This run uses the IHP SG13G2 PDK with a modified .lib file. The gates' delay, capacitance and power values were changed, so the results differ from those of the original IHP SG13G2. The other PDK files (.lef, .gds, wire RC) are unchanged.

`config.mk`:
```
export PLATFORM = ihp-sg13g2
export DESIGN_NAME = knn_feeder_flat
export DESIGN_NICKNAME = d
export VERILOG_FILES = /design/src/rtl/knn_feeder_if.sv /design/src/rtl/knn_feeder.sv /design/src/flat_wrapper.sv
export SDC_FILE = /design/constraint.sdc
export NUM_CORES = 1
export LEC_CHECK = 0
export ABC_AREA = 1
export BUFFER_PORTS_ARGS = -buffer_cell sg13g2_buf_2
export CORE_MARGIN = 35
export CORE_UTILIZATION = 49
export DETAILED_ROUTE_END_ITERATION = 7
export LIB_FILES = /design/modified/sg13g2_stdcell_typ_1p20V_25C.lib
export PLACE_DENSITY = 0.81
export RECOVER_POWER = 50
export SYNTH_ARGS = -nofsm -noshare
export SYNTH_HDL_FRONTEND = slang
export SYNTH_SLANG_ARGS = --single-unit
```
`constraint.sdc`:
```
create_clock -name clk -period 1.8 [get_ports clk]
set_input_delay 0.18 -clock clk [delete_from_list [all_inputs] [get_ports clk]]
set_output_delay 0.18 -clock clk [all_outputs]
set_load 0.02 [all_outputs]
```
`src/rtl/knn_feeder_if.sv`:
```
// Beat-in / result-out handshake bundle for the kNN feeder.
// The host drives beats and accepts results; the feeder does the rest.
interface knn_feeder_if #(
  parameter int VECT_LEN = 4,
  parameter int WORD_LEN = 6,
  parameter int LBL_LEN  = 10
);
  logic                  s_valid;
  logic                  s_ready;
  logic                  s_query;
  logic [WORD_LEN-1:0]   s_vec [VECT_LEN];
  logic [LBL_LEN-1:0]    s_lbl;
  logic                  res_valid;
  logic                  res_ready;
  logic [LBL_LEN/2-1:0]  res_x;
  logic [LBL_LEN/2-1:0]  res_y;

  modport master (
    output s_valid, s_query, s_vec, s_lbl, res_ready,
    input  s_ready, res_valid, res_x, res_y
  );

  modport slave (
    input  s_valid, s_query, s_vec, s_lbl, res_ready,
    output s_ready, res_valid, res_x, res_y
  );
endinterface

```
`src/rtl/knn_feeder.sv`:
```
// Host-side loader for the kNN classifier: rotates training vectors
// into slots, strobes query arguments and returns the x/y result.
module knn_feeder #(
  parameter int VECT_NUM = 6,
  parameter int VECT_LEN = 4,
  parameter int WORD_LEN = 6,
  parameter int LBL_LEN  = 10,
  parameter int RES_LAT  = 16
) (
  input  logic                 clk,
  input  logic                 rst_n,
  knn_feeder_if.slave          s,
  output logic [VECT_NUM-1:0]  dclk,
  output logic                 enaV,
  output logic [WORD_LEN-1:0]  inV [VECT_LEN],
  output logic [LBL_LEN-1:0]   inL,
  input  logic [LBL_LEN/2-1:0] x_in,
  input  logic [LBL_LEN/2-1:0] y_in,
  output logic                 loaded,
  output logic                 err
);
  localparam int CW = $clog2(RES_LAT + 1);
  localparam int SW = (VECT_NUM > 1) ? $clog2(VECT_NUM) : 1;
  localparam int HL = LBL_LEN / 2;

  typedef enum logic [1:0] {IDLE, WAIT, RESULT} state_e;

  state_e              state_q, state_d;
  logic [CW-1:0]       cnt_q, cnt_d;
  logic [SW-1:0]       slot_q, slot_d;
  logic [VECT_NUM-1:0] dclk_q, dclk_d;
  logic                enav_q, enav_d;
  logic [WORD_LEN-1:0] inv_q [VECT_LEN];
  logic [WORD_LEN-1:0] inv_d [VECT_LEN];
  logic [LBL_LEN-1:0]  inl_q, inl_d;
  logic                ld_q, ld_d;
  logic                err_q, err_d;
  logic                rv_q, rv_d;
  logic [HL-1:0]       rx_q, rx_d;
  logic [HL-1:0]       ry_q, ry_d;
  logic                rdy_q, rdy_d;

  always_comb begin
    state_d = state_q;
    cnt_d   = cnt_q;
    slot_d  = slot_q;
    dclk_d  = '0;
    enav_d  = 1'b0;
    err_d   = 1'b0;
    inv_d   = inv_q;
    inl_d   = inl_q;
    ld_d    = ld_q;
    rv_d    = rv_q;
    rx_d    = rx_q;
    ry_d    = ry_q;
    unique case (state_q)
      IDLE: begin
        if (s.s_valid && rdy_q) begin
          if (!s.s_query) begin
            inv_d  = s.s_vec;
            inl_d  = s.s_lbl;
            dclk_d = VECT_NUM'(1) << slot_q;
            if (slot_q == SW'(VECT_NUM - 1)) begin
              slot_d = '0;
              ld_d   = 1'b1;
            end else begin
              slot_d = slot_q + 1'b1;
            end
          end else if (!ld_q) begin
            err_d = 1'b1;
          end else begin
            inv_d   = s.s_vec;
            enav_d  = 1'b1;
            cnt_d   = CW'(RES_LAT);
            state_d = WAIT;
          end
        end
      end
      WAIT: begin
        if (cnt_q == CW'(1)) begin
          rx_d    = x_in;
          ry_d    = y_in;
          rv_d    = 1'b1;
          state_d = RESULT;
        end else begin
          cnt_d = cnt_q - 1'b1;
        end
      end
      RESULT: begin
        if (s.res_ready) begin
          rv_d    = 1'b0;
          state_d = IDLE;
        end
      end
      default: state_d = IDLE;
    endcase
    // ready is a registered decode so it reads 0 while in reset
    rdy_d = (state_d == IDLE);
  end

  always_ff @(posedge clk or negedge rst_n) begin
    if (!rst_n) begin
      state_q <= IDLE;
      cnt_q   <= '0;
      slot_q  <= '0;
      dclk_q  <= '0;
      enav_q  <= 1'b0;
      inv_q   <= '{default: '0};
      inl_q   <= '0;
      ld_q    <= 1'b0;
      err_q   <= 1'b0;
      rv_q    <= 1'b0;
      rx_q    <= '0;
      ry_q    <= '0;
      rdy_q   <= 1'b0;
    end else begin
      state_q <= state_d;
      cnt_q   <= cnt_d;
      slot_q  <= slot_d;
      dclk_q  <= dclk_d;
      enav_q  <= enav_d;
      inv_q   <= inv_d;
      inl_q   <= inl_d;
      ld_q    <= ld_d;
      err_q   <= err_d;
      rv_q    <= rv_d;
      rx_q    <= rx_d;
      ry_q    <= ry_d;
      rdy_q   <= rdy_d;
    end
  end

  assign s.s_ready   = rdy_q;
  assign s.res_valid = rv_q;
  assign s.res_x     = rx_q;
  assign s.res_y     = ry_q;
  assign dclk        = dclk_q;
  assign enaV        = enav_q;
  assign inV         = inv_q;
  assign inL         = inl_q;
  assign loaded      = ld_q;
  assign err         = err_q;
endmodule

```
`src/flat_wrapper.sv`:
```
// flat-port wrapper written by rule: the top's interface ports become plain ports
module knn_feeder_flat 
#(
  parameter int VECT_NUM = 6,
  parameter int VECT_LEN = 4,
  parameter int WORD_LEN = 6,
  parameter int LBL_LEN  = 10,
  parameter int RES_LAT  = 16
)
  (clk, rst_n, dclk, enaV, inV, inL, x_in, y_in, loaded, err, s_s_valid, s_s_query, s_s_vec, s_s_lbl, s_res_ready, s_s_ready, s_res_valid, s_res_x, s_res_y);
  knn_feeder_if #(.VECT_LEN(VECT_LEN), .WORD_LEN(WORD_LEN), .LBL_LEN(LBL_LEN)) s_i ();
  input  logic clk;
  input  logic rst_n;
  output logic [VECT_NUM-1:0] dclk;
  output logic enaV;
  output logic [WORD_LEN-1:0] inV[VECT_LEN];
  output logic [LBL_LEN-1:0] inL;
  input  logic [LBL_LEN/2-1:0] x_in;
  input  logic [LBL_LEN/2-1:0] y_in;
  output logic loaded;
  output logic err;
  input wire logic [$bits(s_i.s_valid)-1:0] s_s_valid;
  input wire logic [$bits(s_i.s_query)-1:0] s_s_query;
  input wire logic [$bits(s_i.s_vec)-1:0] s_s_vec;
  input wire logic [$bits(s_i.s_lbl)-1:0] s_s_lbl;
  input wire logic [$bits(s_i.res_ready)-1:0] s_res_ready;
  output wire logic [$bits(s_i.s_ready)-1:0] s_s_ready;
  output wire logic [$bits(s_i.res_valid)-1:0] s_res_valid;
  output wire logic [$bits(s_i.res_x)-1:0] s_res_x;
  output wire logic [$bits(s_i.res_y)-1:0] s_res_y;
  assign s_i.s_valid = s_s_valid;
  assign s_i.s_query = s_s_query;
  assign s_i.s_vec = {>>{s_s_vec}};
  assign s_i.s_lbl = s_s_lbl;
  assign s_i.res_ready = s_res_ready;
  assign s_s_ready = s_i.s_ready;
  assign s_res_valid = s_i.res_valid;
  assign s_res_x = s_i.res_x;
  assign s_res_y = s_i.res_y;
  knn_feeder #(.VECT_NUM(VECT_NUM), .VECT_LEN(VECT_LEN), .WORD_LEN(WORD_LEN), .LBL_LEN(LBL_LEN), .RES_LAT(RES_LAT)) u_core (.clk(clk), .rst_n(rst_n), .s(s_i), .dclk(dclk), .enaV(enaV), .inV(inV), .inL(inL), .x_in(x_in), .y_in(y_in), .loaded(loaded), .err(err));
endmodule
```
`ihp-sg13g2_excerpts/config.mk`:
```
# Excerpt of ihp-sg13g2/config.mk
# The design's config.mk overrides what is set with ?=.
export DONT_USE_CELLS += \
sg13g2_lgcp_1 \
sg13g2_sighold \
sg13g2_slgcp_1 \
sg13g2_dfrbp_2
export IO_PLACER_V ?= Metal2
export IO_PLACER_H ?= Metal3
export MIN_ROUTING_LAYER    ?= Metal2
export MAX_ROUTING_LAYER    ?= Metal5
```
`ihp-sg13g2_excerpts/tech.lef`:
```
# Excerpt of ihp-sg13g2/lef/sg13g2_tech.lef
LAYER Metal1
  TYPE ROUTING ;
  DIRECTION HORIZONTAL ;
  PITCH 0.42 ;
  WIDTH 0.16 ;
END Metal1
LAYER Metal2
  TYPE ROUTING ;
  DIRECTION VERTICAL ;
  PITCH 0.48 ;
  WIDTH 0.20 ;
END Metal2
LAYER Metal3
  TYPE ROUTING ;
  DIRECTION HORIZONTAL ;
  PITCH 0.42 ;
  WIDTH 0.20 ;
END Metal3
LAYER Metal4
  TYPE ROUTING ;
  DIRECTION VERTICAL ;
  PITCH 0.48 ;
  WIDTH 0.20 ;
END Metal4
LAYER Metal5
  TYPE ROUTING ;
  DIRECTION HORIZONTAL ;
  PITCH 0.42 ;
  WIDTH 0.20 ;
END Metal5
# Excerpt of ihp-sg13g2/lef/sg13g2_stdcell.lef
SITE CoreSite
  CLASS CORE ;
  SIZE 0.48 BY 3.78 ;
END CoreSite
```
`ihp-sg13g2_excerpts/setRC.tcl`:
```
# Excerpt of ihp-sg13g2/setRC.tcl
# kohm/um and pF/um, for estimates until the routed wires are extracted.
set_layer_rc -layer Metal2 -resistance 2.53519E-03 -capacitance 1.69121E-04
set_layer_rc -layer Metal3 -resistance 1.54329E-03 -capacitance 1.82832E-04
set_layer_rc -layer Metal4 -resistance 6.31424E-04 -capacitance 1.66454E-04
set_layer_rc -layer Metal5 -resistance 6.84051E-04 -capacitance 8.57431E-05
set_wire_rc -signal -resistance 2.07259E-03 -capacitance 1.73072E-04
set_wire_rc -clock -resistance 2.48603E-03 -capacitance 1.44812E-04
```
`ihp-sg13g2_excerpts/modified/cells.lib`:
```
/* modified .lib (not the original values) */
/* An excerpt, not the whole library; the values are the modified ones that the flow read. Cells:
   for some kinds of gate, the type with the most total area after synthesis of the first run. It
   also covers part of the worst setup path after synthesis of the first run. Some of that path's
   arcs have their delay table, with only the index points near the path's slews and loads. Where
   several tables fit an arc's edges, the slowest sets its delay; tables that set no delay on this
   path are left out. The other tables are samples, cut to their first index points. Everything else
   is left out. */
/* /design/modified/sg13g2_stdcell_typ_1p20V_25C.lib (modified) */
library (sg13g2_stdcell_typ_1p20V_25C) {
  delay_model : table_lookup;
  capacitive_load_unit (1,pf);
  leakage_power_unit : "1pW";
  time_unit : "1ns";
  voltage_unit : "1V";
  nom_voltage : 1.2;
  power_lut_template (POWER_7x7ds1) {
    variable_1 : input_transition_time;
    variable_2 : total_output_net_capacitance;
  }
  lu_table_template (TIMING_DELAY_7x7ds1) {
    variable_1 : input_net_transition;
    variable_2 : total_output_net_capacitance;
  }
  power_lut_template (passive_POWER_7x1ds1) {
    variable_1 : input_transition_time;
  }
  cell (sg13g2_a21oi_1) {
    area : 9.072;
    cell_leakage_power : 151.11;
    pin (Y) {
      direction : "output";
      function : "!((A1*A2)+B1)";
      max_capacitance : 0.3;
      timing () {
        related_pin : "A1";
        timing_sense : negative_unate;
        timing_type : combinational;
        cell_rise (TIMING_DELAY_7x7ds1) {
          index_1 ("0.0186, 0.0966, 0.174");
          index_2 ("0.001, 0.0234");
          values ( \
            "0.0478484, 0.182277", \
            "0.0741008, 0.215385", \
            "0.0884713, 0.243221" \
          );
        }
      }
    }
    pin (A1) {
      direction : "input";
      capacitance : 0.00289336;
    }
    pin (A2) {
      direction : "input";
      capacitance : 0.00292751;
    }
    pin (B1) {
      direction : "input";
      capacitance : 0.00276316;
    }
  }
  cell (sg13g2_and2_1) {
    area : 9.072;
    cell_leakage_power : 181.645;
    pin (X) {
      direction : "output";
      function : "(A*B)";
      max_capacitance : 0.3;
      timing () {
        related_pin : "B";
        timing_sense : positive_unate;
        timing_type : combinational;
        cell_rise (TIMING_DELAY_7x7ds1) {
          index_1 ("0.174, 0.3294");
          index_2 ("0.001, 0.0234");
          values ( \
            "0.13146, 0.207248", \
            "0.163992, 0.242481" \
          );
        }
      }
    }
    pin (A) {
      direction : "input";
      capacitance : 0.00195777;
    }
    pin (B) {
      direction : "input";
      capacitance : 0.00195281;
    }
  }
  cell (sg13g2_buf_8) {
    area : 23.5872;
    cell_leakage_power : 914.351;
    pin (X) {
      direction : "output";
      function : "A";
      max_capacitance : 2.4;
      timing () {
        related_pin : "A";
        timing_sense : positive_unate;
        timing_type : combinational;
        cell_rise (TIMING_DELAY_7x7ds1) {
          index_1 ("0.174, 0.3294");
          index_2 ("0.001, 0.1872");
          values ( \
            "0.157307, 0.25836", \
            "0.204613, 0.311602" \
          );
        }
      }
      internal_power () {
        related_pin : "A";
        rise_power (POWER_7x7ds1) {
          index_1 ("0.0186, 0.0966");
          index_2 ("0.001, 0.1872, 0.312");
          values ( \
            "0.0217745, 0.0242649, 0.0243908", \
            "0.0213456, 0.0230688, 0.0236647" \
          );
        }
      }
    }
    pin (A) {
      direction : "input";
      capacitance : 0.00762354;
    }
  }
  cell (sg13g2_dfrbpq_1) {
    area : 48.9888;
    cell_leakage_power : 546.252;
    pin (Q) {
      direction : "output";
      function : "IQ";
      max_capacitance : 0.3;
      timing () {
        related_pin : "CLK";
        timing_sense : non_unate;
        timing_type : rising_edge;
        cell_rise (TIMING_DELAY_7x7ds1) {
          index_1 ("0.0186, 0.0966");
          index_2 ("0.001, 0.0234");
          values ( \
            "0.287614, 0.407663", \
            "0.356745, 0.477852" \
          );
        }
      }
    }
    pin (CLK) {
      direction : "input";
      capacitance : 0.00271429;
      internal_power () {
        rise_power (passive_POWER_7x1ds1) {
          index_1 ("0.0186, 0.0966");
          values ( \
            "0.0117096, 0.0113001" \
          );
        }
      }
    }
    pin (D) {
      direction : "input";
      capacitance : 0.00139123;
    }
    pin (RESET_B) {
      direction : "input";
      capacitance : 0.00498493;
    }
    ff (IQ,IQN) {
      clear : "RESET_B'";
      clocked_on : "CLK";
      next_state : "D";
    }
  }
  cell (sg13g2_inv_1) {
    area : 5.4432;
    cell_leakage_power : 56.0728;
    pin (Y) {
      direction : "output";
      function : "!(A)";
      max_capacitance : 0.3;
      timing () {
        related_pin : "A";
        timing_sense : negative_unate;
        timing_type : combinational;
        cell_rise (TIMING_DELAY_7x7ds1) {
          index_1 ("0.0186, 0.0966, 0.174");
          index_2 ("0.001, 0.0234, 0.039");
          values ( \
            "0.0298188, 0.123101, 0.185799", \
            "0.0577584, 0.1847, 0.249896", \
            "0.071716, 0.233493, 0.306294" \
          );
        }
      }
    }
    pin (A) {
      direction : "input";
      capacitance : 0.00318287;
    }
  }
  cell (sg13g2_mux2_1) {
    area : 18.144;
    cell_leakage_power : 226.632;
    pin (X) {
      direction : "output";
      function : "(!S*A0)+(S*A1)";
      max_capacitance : 0.3;
      timing () {
        related_pin : "S";
        timing_sense : negative_unate;
        timing_type : combinational;
        when : "(A0 * !A1)";
        cell_fall (TIMING_DELAY_7x7ds1) {
          index_1 ("0.0186, 0.0966");
          index_2 ("0.001, 0.0234");
          values ( \
            "0.158012, 0.23334", \
            "0.196071, 0.271317" \
          );
        }
      }
      internal_power () {
        related_pin : "S";
        rise_power (POWER_7x7ds1) {
          index_1 ("0.0186, 0.0966");
          index_2 ("0.001, 0.0234, 0.039");
          values ( \
            "0.00535529, 0.00557985, 0.00559607", \
            "0.0053014, 0.00551457, 0.00554903" \
          );
        }
      }
    }
    pin (A0) {
      direction : "input";
      capacitance : 0.00258591;
    }
    pin (A1) {
      direction : "input";
      capacitance : 0.00268269;
    }
    pin (S) {
      direction : "input";
      capacitance : 0.00469679;
    }
  }
  cell (sg13g2_nand2_1) {
    area : 7.2576;
    cell_leakage_power : 107.244;
    pin (Y) {
      direction : "output";
      function : "!(A*B)";
      max_capacitance : 0.3;
    }
    pin (A) {
      direction : "input";
      capacitance : 0.00291479;
    }
    pin (B) {
      direction : "input";
      capacitance : 0.0030079;
    }
  }
  cell (sg13g2_nand2_2) {
    area : 10.8864;
    pin (Y) {
      direction : "output";
      function : "!(A*B)";
      max_capacitance : 0.6;
      timing () {
        related_pin : "B";
        timing_sense : negative_unate;
        timing_type : combinational;
        cell_fall (TIMING_DELAY_7x7ds1) {
          index_1 ("0.0186, 0.0966");
          index_2 ("0.001, 0.0468");
          values ( \
            "0.0482973, 0.191786", \
            "0.0825919, 0.24502" \
          );
        }
      }
    }
    pin (A) {
      direction : "input";
      capacitance : 0.00564754;
    }
    pin (B) {
      direction : "input";
      capacitance : 0.00577026;
    }
  }
  cell (sg13g2_nor2_1) {
    area : 7.2576;
    cell_leakage_power : 82.9235;
    pin (Y) {
      direction : "output";
      function : "!(A+B)";
      max_capacitance : 0.3;
    }
    pin (A) {
      direction : "input";
      capacitance : 0.00349678;
    }
    pin (B) {
      direction : "input";
      capacitance : 0.00335692;
    }
  }
  cell (sg13g2_nor2_2) {
    area : 10.8864;
    pin (Y) {
      direction : "output";
      function : "!(A+B)";
      max_capacitance : 0.3;
      timing () {
        related_pin : "B";
        timing_sense : negative_unate;
        timing_type : combinational;
        cell_rise (TIMING_DELAY_7x7ds1) {
          index_1 ("0.0966, 0.174, 0.3294");
          index_2 ("0.0234, 0.039");
          values ( \
            "0.219849, 0.296876", \
            "0.266661, 0.350501", \
            "0.338245, 0.440034" \
          );
        }
      }
    }
    pin (A) {
      direction : "input";
      capacitance : 0.00667382;
    }
    pin (B) {
      direction : "input";
      capacitance : 0.00644497;
    }
  }
  cell (sg13g2_o21ai_1) {
    area : 9.072;
    cell_leakage_power : 181.095;
    pin (Y) {
      direction : "output";
      function : "!((A1+A2)*B1)";
      max_capacitance : 0.3;
      timing () {
        related_pin : "A1";
        timing_sense : negative_unate;
        timing_type : combinational;
        cell_rise (TIMING_DELAY_7x7ds1) {
          index_1 ("0.0186, 0.0966, 0.174");
          index_2 ("0.001, 0.0234, 0.039");
          values ( \
            "0.0815466, 0.272825, 0.4038", \
            "0.116325, 0.312359, 0.44368", \
            "0.138938, 0.346193, 0.477995" \
          );
        }
      }
    }
    pin (A1) {
      direction : "input";
      capacitance : 0.00384357;
    }
    pin (A2) {
      direction : "input";
      capacitance : 0.00380828;
    }
    pin (B1) {
      direction : "input";
      capacitance : 0.00365898;
    }
  }
  cell (sg13g2_xnor2_1) {
    area : 14.5152;
    cell_leakage_power : 292.15;
    pin (Y) {
      direction : "output";
      function : "!(A^B)";
      max_capacitance : 0.3;
      timing () {
        related_pin : "A";
        timing_sense : non_unate;
        timing_type : combinational;
        cell_rise (TIMING_DELAY_7x7ds1) {
          index_1 ("0.0186, 0.0966, 0.174");
          index_2 ("0.001, 0.0234");
          values ( \
            "0.097913, 0.335547", \
            "0.147488, 0.393449", \
            "0.178285, 0.443461" \
          );
        }
      }
    }
    pin (A) {
      direction : "input";
      capacitance : 0.00657749;
    }
    pin (B) {
      direction : "input";
      capacitance : 0.00595332;
    }
  }
}
```
Results with the modified .lib:
## The excerpt's cells in the synthesized netlist of the first run

Instances and area:

| library cell | count | area (um2) |
|---|---|---|
| dfrbpq_1 | 65 | 3184.3 |
| mux2_1 | 44 | 798.3 |
| buf_8 | 4 | 94.3 |
| inv_1 | 17 | 92.5 |
| nand2_1 | 9 | 65.3 |
| nor2_1 | 9 | 65.3 |
| nor2_2 | 5 | 54.4 |
| a21oi_1 | 4 | 36.3 |
| xnor2_1 | 2 | 29.0 |
| o21ai_1 | 3 | 27.2 |
| nand2_2 | 2 | 21.8 |
| and2_1 | 2 | 18.1 |
| other types (10) | 19 | 195.9 |
| total | 185 | 4682.9 |

## Worst setup path after synthesis of the first run, arc by arc

No wires, ideal clock.

- Path kind: flip-flop to flip-flop
- Launch clock arrival: 0.0000 ns

Arcs:

| library cell | pins | transitions | input transition (ns) | fanout | load (pF) | arc delay (ns) | arrival at the output (ns) |
|---|---|---|---|---|---|---|---|
| dfrbpq_1 | CLK to Q | rise to rise | 0.0000 | 2 | 0.0220 | 0.3834 | 0.3834 |
| and2_1 | B to X | rise to rise | 0.1798 | 1 | 0.0060 | 0.1497 | 0.5331 |
| nand2_2 | B to Y | rise to fall | 0.0446 | 7 | 0.0275 | 0.1465 | 0.6796 |
| nor2_2 | B to Y | fall to rise | 0.1449 | 5 | 0.0254 | 0.2592 | 0.9388 |
| buf_8 | A to X | rise to rise | 0.2272 | 10 | 0.0474 | 0.1992 | 1.1380 |
| mux2_1 | S to X | rise to fall | 0.0605 | 1 | 0.0014 | 0.1798 | 1.3178 |

- Arrival: 1.3178 ns
- Required time: 1.5706 ns
- Slack: 0.2529 ns

Results with the modified .lib:
==> results.py, run 1 <==
metrics = {
    "die": {
        "fp.dieArea_mm2": 0.0281,
        "fp.dieW_um": 168,
        "initial_utilization_pct": 50.9,
        "num_tap_cells": 0,
        "core.rowCount": 25,
        "die_height_um": 168,
        "io-pin-count": 104,
        "placeableCoreArea_mm2": 0.00921,
    },
    "cells_and_area": {
        "num-nets-final": 413,
        "post_layout_nonfiller_instances": 377,
        "stdcell_area_mm2": 0.00682,
        "areaGrowthSynthToFinish_pct": 45.7,
        "antenna_cells_inserted": 0,
        "filler_cell_count": 361,
        "drive_above_1_share_pct": 28.9,
    },
    "placed_design": {
        "dp_area_mm2": 0.00572,
        "hpwl_um": 8930,
        "place.gp.congestion": 0.566,
        "placedCellCount": 302,
        "place.port_buffers": 103,
    },
    "yosys": {
        "synthSimpleGateAreaFrac_pct": 6.90,
        "combined_area_of_all_synthesized_cells_mm2": 0.00468,
        "syn_inst": 185,
        "yosysWarnings": 1,
        "synth_largest_area_cell": "sg13g2_dfrbpq_1",
        "post_synth_most_frequent_cells": "sg13g2_dfrbpq_1, sg13g2_mux2_1, sg13g2_inv_1, sg13g2_nand2_1, sg13g2_nor2_1",
        "main_combinational_cell_family_by_area_after_synthesis": "multiplexers",
        "fraction_of_the_mapped_netlist_area_in_compound_gates_pct": 2.98,
        "synth_xor_area_share_pct": 0.620,
        "synth_most_common_cell": "sg13g2_dfrbpq_1",
        "share_of_synthesized_area_occupied_by_flip_flops_and_latches_pct": 68.0,
        "synthDistinctLibCells": 22,
        "synth-seq-cells": 65,
        "mappedNetlistNets": 234,
        "synth_mux_area_share_pct": 17.0,
        "synth_area_leaders": "sg13g2_dfrbpq_1, sg13g2_mux2_1, sg13g2_buf_8, sg13g2_inv_1, sg13g2_nand2_1",
        "synth_largest_type_area_fraction_pct": 68.0,
        "postSynth.topFlopCell": "sg13g2_dfrbpq_1",
        "syn_area_per_cell_um2": 25.3,
    },
    "timing": {
        "final.setup.tns_ps": 0,
        "tightest_slew_ps": 324,
        "finClkSkew_ps": 6.14,
        "slew-limit-headroom_pct": 87.1,
        "min_period_over_period_pct": 93.1,
        "max_slew_vio_count": 0,
        "final_period_minus_worst_setup_slack_ps": 1680,
        "pins_over_their_fanout_limit": 1,
        "fmaxAchievable_ghz": 0.597,
        "grt_setup_unrepaired": "yes",
        "final-hold-violation-count": 0,
        "final-setup-viol-count": 0,
    },
    "hold_path": {
        "min-delay-path-class": "input port to flop",
    },
    "routing": {
        "route.detailed.drc": 0,
        "initialDrtViolationCount": 122,
        "route.detailed.wl_per_inst_um": 34.5,
        "drt_pre_antenna_iters": 4,
        "num_vias": 2105,
        "routed_wl_um": 13000,
        "detail_route.vias_per_cell": 5.58,
        "antenna_left": 0,
    },
    "clock_network": {
        "cts_max_level": 4,
        "cts-resized-gates": 0,
        "cts_tree": "done",
        "cts.sink_count": 65,
        "cts.reportedPaths.clkPinSlew_ps": 50,
        "clk_root_buffer_cell": "sg13g2_buf_4",
        "deepest_clock_path_buffer_count": 2,
        "tritoncts.num_buffers": 17,
        "clk_latency_ps": 440,
    },
    "outcome": {
        "run_status": "complete, but fails checks",
        "violations": "fanout limit",
    },
    "pwr": {
        "total_power_w": 0.00540,
        "power_per_cell_area_mw_per_mm2": 791,
        "irDropWorstVdd_uv": 6360,
        "cellLeakagePower_nw": 211,
    },
    "worst_setup_path": {
        "crit_required_ps": 2020,
        "setup.worst_path.end_class": "flop",
        "crit_path_start_kind": "flop",
        "critical_path_class": "flop to flop",
        "critPathArrivalTime_ps": 1900,
        "worstPathMaxFanout": 4,
    },
    "global_route": {
        "grt.total_usage_pct": 5.67,
        "grt_start_max_net_pins": 17,
        "global_route_wire_length_before_repair_um": 16800,
        "antenna_violations_before_repair": 0,
        "first_global_vias": 2050,
        "overflow": 0,
    },
    "run": {
        "maxCapViolations": 0,
    },
}
-- metrics by stage --
| step | utilization [%] | setup slack (ps) | hold WS [ps] |
|---|---|---|---|
| 5_1_grt | 74.1 | 0.898 | 31.1 |
| 2_1_floorplan | - | 253 | 358 |
| 3_5_place_dp | 62.1 | 66.9 | 447 |
| 6_report | 74.1 | 124 | 70.3 |
| 3_3_place_gp | 62.1 | 134 | 445 |
| 4_1_cts | 73.0 | 50.7 | 0.0855 |
-- logic make-up after synthesis --
group / count (synthesis)
buffers and inverters: 24
AND/OR/NAND/NOR: 37
XOR/XNOR: 2
AO/OA/AOI/OAI: 13
multiplexers: 44
flip-flops: 65
-- sequential cells by signal (all words and copies together), names as in the netlist, 2 cells and up --
signal,count
u_core.cnt_q,5
u_core.dclk,6
u_core.inL,10
u_core.inV,24
u_core.s.res_x,5
u_core.s.res_y,5
u_core.slot_q,3
u_core.state_q,2
-- metal layers --
metal   track usage (%)  vias to the layer above  routed length (um)
Metal1                -                     1048                   -
Metal5                0                        -                   0
Metal4                0                        0                 138
Metal2             14.9                     1023                7670
Metal3             8.48                       34                5220
-- power by group --
| group | internal [W] | switching (W) | total (W) |
|---|---|---|---|
| registers | 0.00298 | 0.000233 | 0.00321 |
| logic | 0.000455 | 0.000889 | 0.00134 |
| clock network | 0.000417 | 0.000426 | 0.000843 |
-- cell usage in the layout (no fill, tap or decap) --
| master | n |
|---|---|
| sg13g2_nor2b_1 | 1 |
| sg13g2_nor2_2 | 5 |
| sg13g2_o21ai_1 | 3 |
| sg13g2_and2_1 | 2 |
| sg13g2_nand3_1 | 4 |
| sg13g2_dlygate4sd3_1 | 42 |
| sg13g2_xnor2_1 | 2 |
| sg13g2_buf_8 | 19 |
| sg13g2_a21oi_1 | 4 |
| sg13g2_inv_2 | 2 |
| sg13g2_inv_1 | 32 |
| sg13g2_a21o_1 | 2 |
| sg13g2_a22oi_1 | 2 |
| sg13g2_nand2_1 | 9 |
| sg13g2_nor4_1 | 3 |
| sg13g2_a21oi_2 | 2 |
| sg13g2_buf_1 | 42 |
| sg13g2_dfrbpq_1 | 65 |
| sg13g2_mux2_1 | 44 |
| sg13g2_nand4_1 | 1 |
| sg13g2_buf_2 | 78 |
| sg13g2_nor2_1 | 9 |
| sg13g2_buf_4 | 1 |
| sg13g2_nor3_1 | 1 |
| sg13g2_nand2_2 | 2 |
-- worst max-delay path: stages (launching register included) --
cell and delay, ps:
sg13g2_dfrbpq_1 410, sg13g2_inv_2 100, sg13g2_nor2_2 120, sg13g2_nand3_1 220, sg13g2_nor2_2 220, sg13g2_buf_1 190
sg13g2_mux2_1 210
-- final timing paths --
| kind | startpoint | to | slack, ps | cells after the start |
|---|---|---|---|---|
| max | u_core.cnt_q[0] | u_core.s.res_x[1] | 120 | 6 |
| min | s_s_vec[4] | u_core.inV[4] | 70 | 2 |
| max reg2reg | u_core.cnt_q[0] | u_core.s.res_x[1] | 120 | 6 |
| min reg2reg | u_core.s.res_valid | u_core.s.res_valid | 510 | 1 |
| max in group asynchronous | rst_n | u_core.inV[0] | 800 | 3 |
| min in group asynchronous | rst_n | u_core.cnt_q[4] | 250 | 1 |
-- cell type report --
type	instances	area [um2]	area share [%]
clock buffer	17	392	5.74
clock inverter	15	81.6	1.20
inverter	19	107	1.57
multi-input combinational	96	1290	18.9
sequential	65	3180	46.7
timing repair buffer	165	1770	25.9
-- repair_timing --
item | CTS | global route
setup buffers | 0 | 1
endpoints found under the setup margin | 0 | 8
hold buffers | 32 | 10
hold endpoints to repair | 32 | 10
Power figures use the tool's default switching activity.
==> run 2, diff against run 1 <==
CORE_UTILIZATION = 40   (was 49)
PLACE_DENSITY = 0.68   (was 0.81)
Results with the modified .lib:
==> results.py, run 2 (synthesis results as in run 1) <==
metrics = {
    "outcome": {
        "run_status": "complete, but fails checks",
        "violations": "fanout limit",
    },
    "timing": {
        "fmaxAchievable_ghz": 0.587,
        "finClkSkew_ps": 3.14,
        "pins_over_their_fanout_limit": 1,
        "min_period_over_period_pct": 94.6,
        "final_period_minus_worst_setup_slack_ps": 1700,
        "tightest_slew_ps": 325,
        "final-hold-violation-count": 0,
        "final-setup-viol-count": 0,
        "final.setup.tns_ps": 0,
        "max_slew_vio_count": 0,
        "slew-limit-headroom_pct": 87.0,
    },
    "clock_network": {
        "cts_max_level": 4,
        "clk_root_buffer_cell": "sg13g2_buf_4",
        "cts.reportedPaths.clkPinSlew_ps": 40,
        "cts_tree": "done",
        "cts.sink_count": 65,
        "deepest_clock_path_buffer_count": 2,
        "tritoncts.num_buffers": 17,
        "clk_latency_ps": 440,
    },
    "hold_path": {
        "min-delay-path-class": "input port to flop",
        "whs_path_depth": 2,
    },
    "routing": {
        "route.detailed.wl_per_inst_um": 30.1,
        "metal2_length_um": 5580,
        "detail_route_metal4_wl_um": 68,
        "wl_metal3_um": 5870,
        "top_layer_used": "Metal4",
        "antenna_left": 0,
        "num_vias": 1939,
        "initialDrtViolationCount": 84,
        "drt_pre_antenna_iters": 4,
        "route.detailed.drc": 0,
        "routed_wl_um": 11500,
        "detail_route.vias_per_cell": 5.08,
    },
    "global_route": {
        "overflow": 0,
        "global_route_wire_length_before_repair_um": 15900,
        "first_global_vias": 2117,
        "grt_start_max_net_pins": 17,
        "antenna_violations_before_repair": 0,
        "grt.total_usage_pct": 4.77,
    },
    "cells_and_area": {
        "stdcell_area_mm2": 0.00684,
        "drive_above_1_share_pct": 28.8,
        "num-nets-final": 418,
        "final_util_pct": 62.1,
        "final_cell_mix": "sg13g2_buf_2, sg13g2_dfrbpq_1, sg13g2_buf_1",
        "most_common_library_cell_in_the_layout_ignoring_fill_and_taps": "sg13g2_buf_2",
        "largest_reg_flops": 24,
        "areaGrowthSynthToFinish_pct": 46.1,
        "antenna_cells_inserted": 0,
    },
    "pwr": {
        "cellLeakagePower_nw": 298,
        "irDropWorstVdd_uv": 6820,
        "power_per_cell_area_mw_per_mm2": 773,
    },
    "die": {
        "initial_utilization_pct": 42.5,
        "fp.dieW_um": 178,
        "die_height_um": 178,
        "io-pin-count": 104,
        "placeableCoreArea_mm2": 0.0110,
        "fp.dieArea_mm2": 0.0318,
        "num_tap_cells": 0,
        "core.rowCount": 27,
    },
    "worst_setup_path": {
        "critical_path.slowest_cell": "sg13g2_dfrbpq_2",
        "setup.worst_path.end_class": "flop",
        "critical_path_class": "flop to flop",
        "crit_required_ps": 2020,
        "crit_path_frequent_cell": "sg13g2_nor2_2",
        "worstPathMaxFanout": 4,
        "ff2ff_path_depth": 6,
        "crit_path_start_kind": "flop",
        "critPathArrivalTime_ps": 1920,
        "cp_cell_sequence": "inv_2, nor2_2, nand3_1, nor2_2, buf_2, mux2_1",
        "cp_slowest_stage_delay_ps": 390,
    },
    "placed_design": {
        "place.gp.congestion": 0.592,
        "dp_area_mm2": 0.00567,
        "place.port_buffers": 103,
        "hpwl_um": 8940,
    },
    "run": {
        "maxCapViolations": 0,
    },
}
[run 2: cell count changes in the layout (fill, tap and decap cells not counted)]
cell | previous run | this run
sg13g2_dfrbpq_1 | 65 | 64
sg13g2_dfrbpq_2 | 0 | 1
sg13g2_buf_1 | 42 | 46
sg13g2_buf_2 | 78 | 80
sg13g2_dlygate4sd3_1 | 42 | 43
sg13g2_buf_8 | 19 | 17
[run 2: critical path: cells and delay by family (launching register included)]
kind / cells / cell delay, ps
buf+inv: 2 / 290
flops: 1 / 390
mux: 1 / 200
simple gates: 3 / 610
[run 2: worst paths after layout]
check | slack (ps) | from | end
hold reg to reg | 500 | u_core.s.res_valid | u_core.s.res_valid
setup / recovery | 100 | u_core.cnt_q[0] | u_core.s.res_x[3]
setup reg to reg | 100 | u_core.cnt_q[0] | u_core.s.res_x[3]
min in group asynchronous | 380 | rst_n | u_core.cnt_q[2]
hold / removal | 40 | s_s_vec[9] | u_core.inV[9]
max in group asynchronous | 890 | rst_n | u_core.inV[12]
[run 2: power breakdown]
group          switching (W)  total, W  internal (W)
combinational       0.000838   0.00129      0.000449
sequential          0.000207   0.00319       0.00298
clock               0.000398  0.000814      0.000416
[run 2: repair_timing]
item                                    in CTS  in global routing
endpoints found under the setup margin       0                 18
gates resized for setup                      0                  6
hold buffers                                37                  6
hold endpoints to repair                    37                  6
setup buffers                                0                  3
[run 2: per-layer routing]
metal | vias up | global-route usage (%)
Metal3 | 15 | 8.76
Metal1 | 1059 | -
Metal4 | 0 | 0
Metal5 | - | 0
Metal2 | 865 | 10.5
[run 2: area by class of cell]
cell class / instances / area, um2
clock buffer: 17 / 392
clock inverter: 15 / 81.6
fill: 530 / 4180
inverter: 19 / 107
multi-input combinational: 96 / 1290
sequential: 65 / 3190
timing repair buffer: 170 / 1790
[run 2: through the flow]
| step | hold WS [ps] | std cells | setup slack, ps | power (W) |
|---|---|---|---|---|
| floorplan | 358 | 185 | 253 | 0.00397 |
| detailed placement | 447 | 304 | 65.4 | 0.00450 |
| CTS | 0.0294 | 373 | 46.0 | 0.00536 |
| finish | 40.3 | 382 | 97.6 | 0.00529 |
| global route | 19.7 | 382 | -39.1 | 0.00557 |
| global placement | 446 | 304 | 143 | 0.00447 |
==> run 3, diff against run 2 <==
CORE_MARGIN = default   (was 35)
Results with the modified .lib:
==> results.py, run 3 (synthesis results as in run 1) <==
metrics = {
    "timing": {
        "fmaxAchievable_ghz": 0.598,
        "final_period_minus_worst_setup_slack_ps": 1670,
        "final.setup.tns_ps": 0,
        "pins_over_their_fanout_limit": 1,
        "tightest_slew_ps": 342,
        "max_slew_vio_count": 0,
        "finClkSkew_ps": 3.21,
        "final-hold-violation-count": 0,
        "grt_setup_unrepaired": "no",
        "min_period_over_period_pct": 92.8,
        "final-setup-viol-count": 0,
        "slew-limit-headroom_pct": 86.3,
    },
    "pwr": {
        "switching_power_w": 0.00139,
        "sw_frac_of_total_pct": 26.5,
        "power.sequential.fraction_pct": 60.9,
        "internal-power_w": 0.00384,
        "power_per_cell_area_mw_per_mm2": 766,
        "cellLeakagePower_nw": 318,
        "combPwrFrac_pct": 23.5,
        "irDropWorstVdd_uv": 6400,
        "power_frac_clock_pct": 15.6,
    },
    "routing": {
        "route.detailed.drc": 0,
        "antenna_left": 0,
        "detail_route.vias_per_cell": 5.08,
        "drt_pre_antenna_iters": 4,
        "routed_wl_um": 9640,
        "initialDrtViolationCount": 96,
        "num_vias": 1927,
        "route.detailed.wl_per_inst_um": 25.4,
    },
    "clock_network": {
        "cts_max_level": 4,
        "cts.reportedPaths.clkPinSlew_ps": 50,
        "tritoncts.num_buffers": 17,
        "clk_latency_ps": 430,
        "clk_root_buffer_cell": "sg13g2_buf_4",
        "deepest_clock_path_buffer_count": 2,
        "cts.sink_count": 65,
        "cts_tree": "done",
    },
    "worst_setup_path": {
        "crit_required_ps": 2010,
        "worstPathMaxFanout": 7,
        "critPathArrivalTime_ps": 1880,
        "critical_path.slowest_cell": "sg13g2_dfrbpq_1",
        "crit_path_frequent_cell": "sg13g2_nor2_2",
        "critical_path_class": "flop to flop",
        "crit_path_start_kind": "flop",
        "cp_slowest_stage_delay_ps": 410,
        "setup.worst_path.end_class": "flop",
        "cp_cell_sequence": "inv_2, nor2_2, nand3_1, nor2_2, buf_2, mux2_1",
    },
    "placed_design": {
        "place.gp.congestion": 0.505,
        "hpwl_um": 6950,
        "place.port_buffers": 103,
    },
    "die": {
        "initial_utilization_pct": 41.2,
        "fp.dieArea_mm2": 0.0205,
        "num_tap_cells": 0,
        "placeableCoreArea_mm2": 0.0114,
        "fp.dieW_um": 143,
        "die_height_um": 143,
        "core.rowCount": 28,
        "io-pin-count": 104,
    },
    "cells_and_area": {
        "drive_above_1_share_pct": 28.0,
        "antenna_cells_inserted": 0,
        "areaGrowthSynthToFinish_pct": 45.7,
        "largest_reg_flops": 24,
        "most_common_library_cell_in_the_layout_ignoring_fill_and_taps": "sg13g2_buf_2",
        "final_util_pct": 59.9,
        "final_cell_mix": "sg13g2_buf_2, sg13g2_dfrbpq_1, sg13g2_buf_1",
        "filler_cell_count": 558,
        "num-nets-final": 415,
    },
    "global_route": {
        "grt_start_max_net_pins": 17,
        "overflow": 0,
        "first_global_vias": 2115,
        "global_route_wire_length_before_repair_um": 14100,
        "antenna_violations_before_repair": 0,
        "grt.total_usage_pct": 6.39,
    },
    "outcome": {
        "run_status": "complete, but fails checks",
        "violations": "fanout limit",
    },
    "hold_path": {
        "min-delay-path-class": "input port to flop",
    },
    "run": {
        "maxCapViolations": 0,
    },
}
-- run 3: power groups by stage --
stage | Sequential [W] | Combinational, W | Clock [W]
after floorplan | 0.00348 | 0.000489 | 0
after detailed placement | 0.00321 | 0.00124 | 0
after CTS | 0.00319 | 0.00127 | 0.000845
after global placement | 0.00320 | 0.00121 | 0
after global routing | 0.00324 | 0.00137 | 0.000918
final | 0.00318 | 0.00123 | 0.000816
-- run 3: worst max-delay path, delay by kind of cell (launching register included) --
family        cells  cell delay, ps
buf+inv           2             320
flops             1             410
mux               1             220
simple gates      3             500
-- run 3: final cells by class --
class / instances / area, um2 / share of cell area, %
inverters: 19 / 107 / 1.57
repair buffers: 167 / 1770 / 25.9
clock inverters: 15 / 81.6 / 1.20
clock buffers: 17 / 392 / 5.74
multi-input cells: 96 / 1290 / 18.9
flip-flops and latches: 65 / 3180 / 46.7
-- run 3: path summary, 6_finish.rpt --
check | cells past startpoint | start | to | slack (ps)
max reg2reg | 6 | u_core.cnt_q[0] | u_core.s.res_y[0] | 130
min | 4 | s_res_ready | u_core.state_q[1] | 70
max | 6 | u_core.cnt_q[0] | u_core.s.res_y[0] | 130
min reg2reg | 1 | u_core.s.res_valid | u_core.s.res_valid | 500
min in group asynchronous | 1 | rst_n | u_core.s.res_x[2] | 210
max in group asynchronous | 4 | rst_n | u_core.inV[10] | 620
-- run 3: timing repair --
item	4_1_cts	5_1_grt
endpoints found under the hold margin	31	13
setup buffers	0	0
setup endpoints to repair	0	7
hold buffers	31	13
resized for setup	0	1
-- run 3: stage by stage --
stage	total power, W	instance area (um2)	setup WS [ps]	std cells	hold WS, ps
2_1_floorplan	0.00397	4680	253	185	358
6_report	0.00522	6820	129	379	70.1
4_1_cts	0.00530	6680	35.9	366	0.0118
5_1_grt	0.00553	6820	9.57	379	58.3
3_5_place_dp	0.00444	5700	68.8	303	446
3_3_place_gp	0.00442	5700	161	303	445
-- run 3: layer usage --
layer	vias up	track usage (%)	part of all wire, %	routed length, um
Metal4	0	0	0.36	35
Metal3	6	10.3	42	4060
Metal5	-	0	0	0
Metal1	1056	-	-	-
Metal2	865	15.9	57	5540
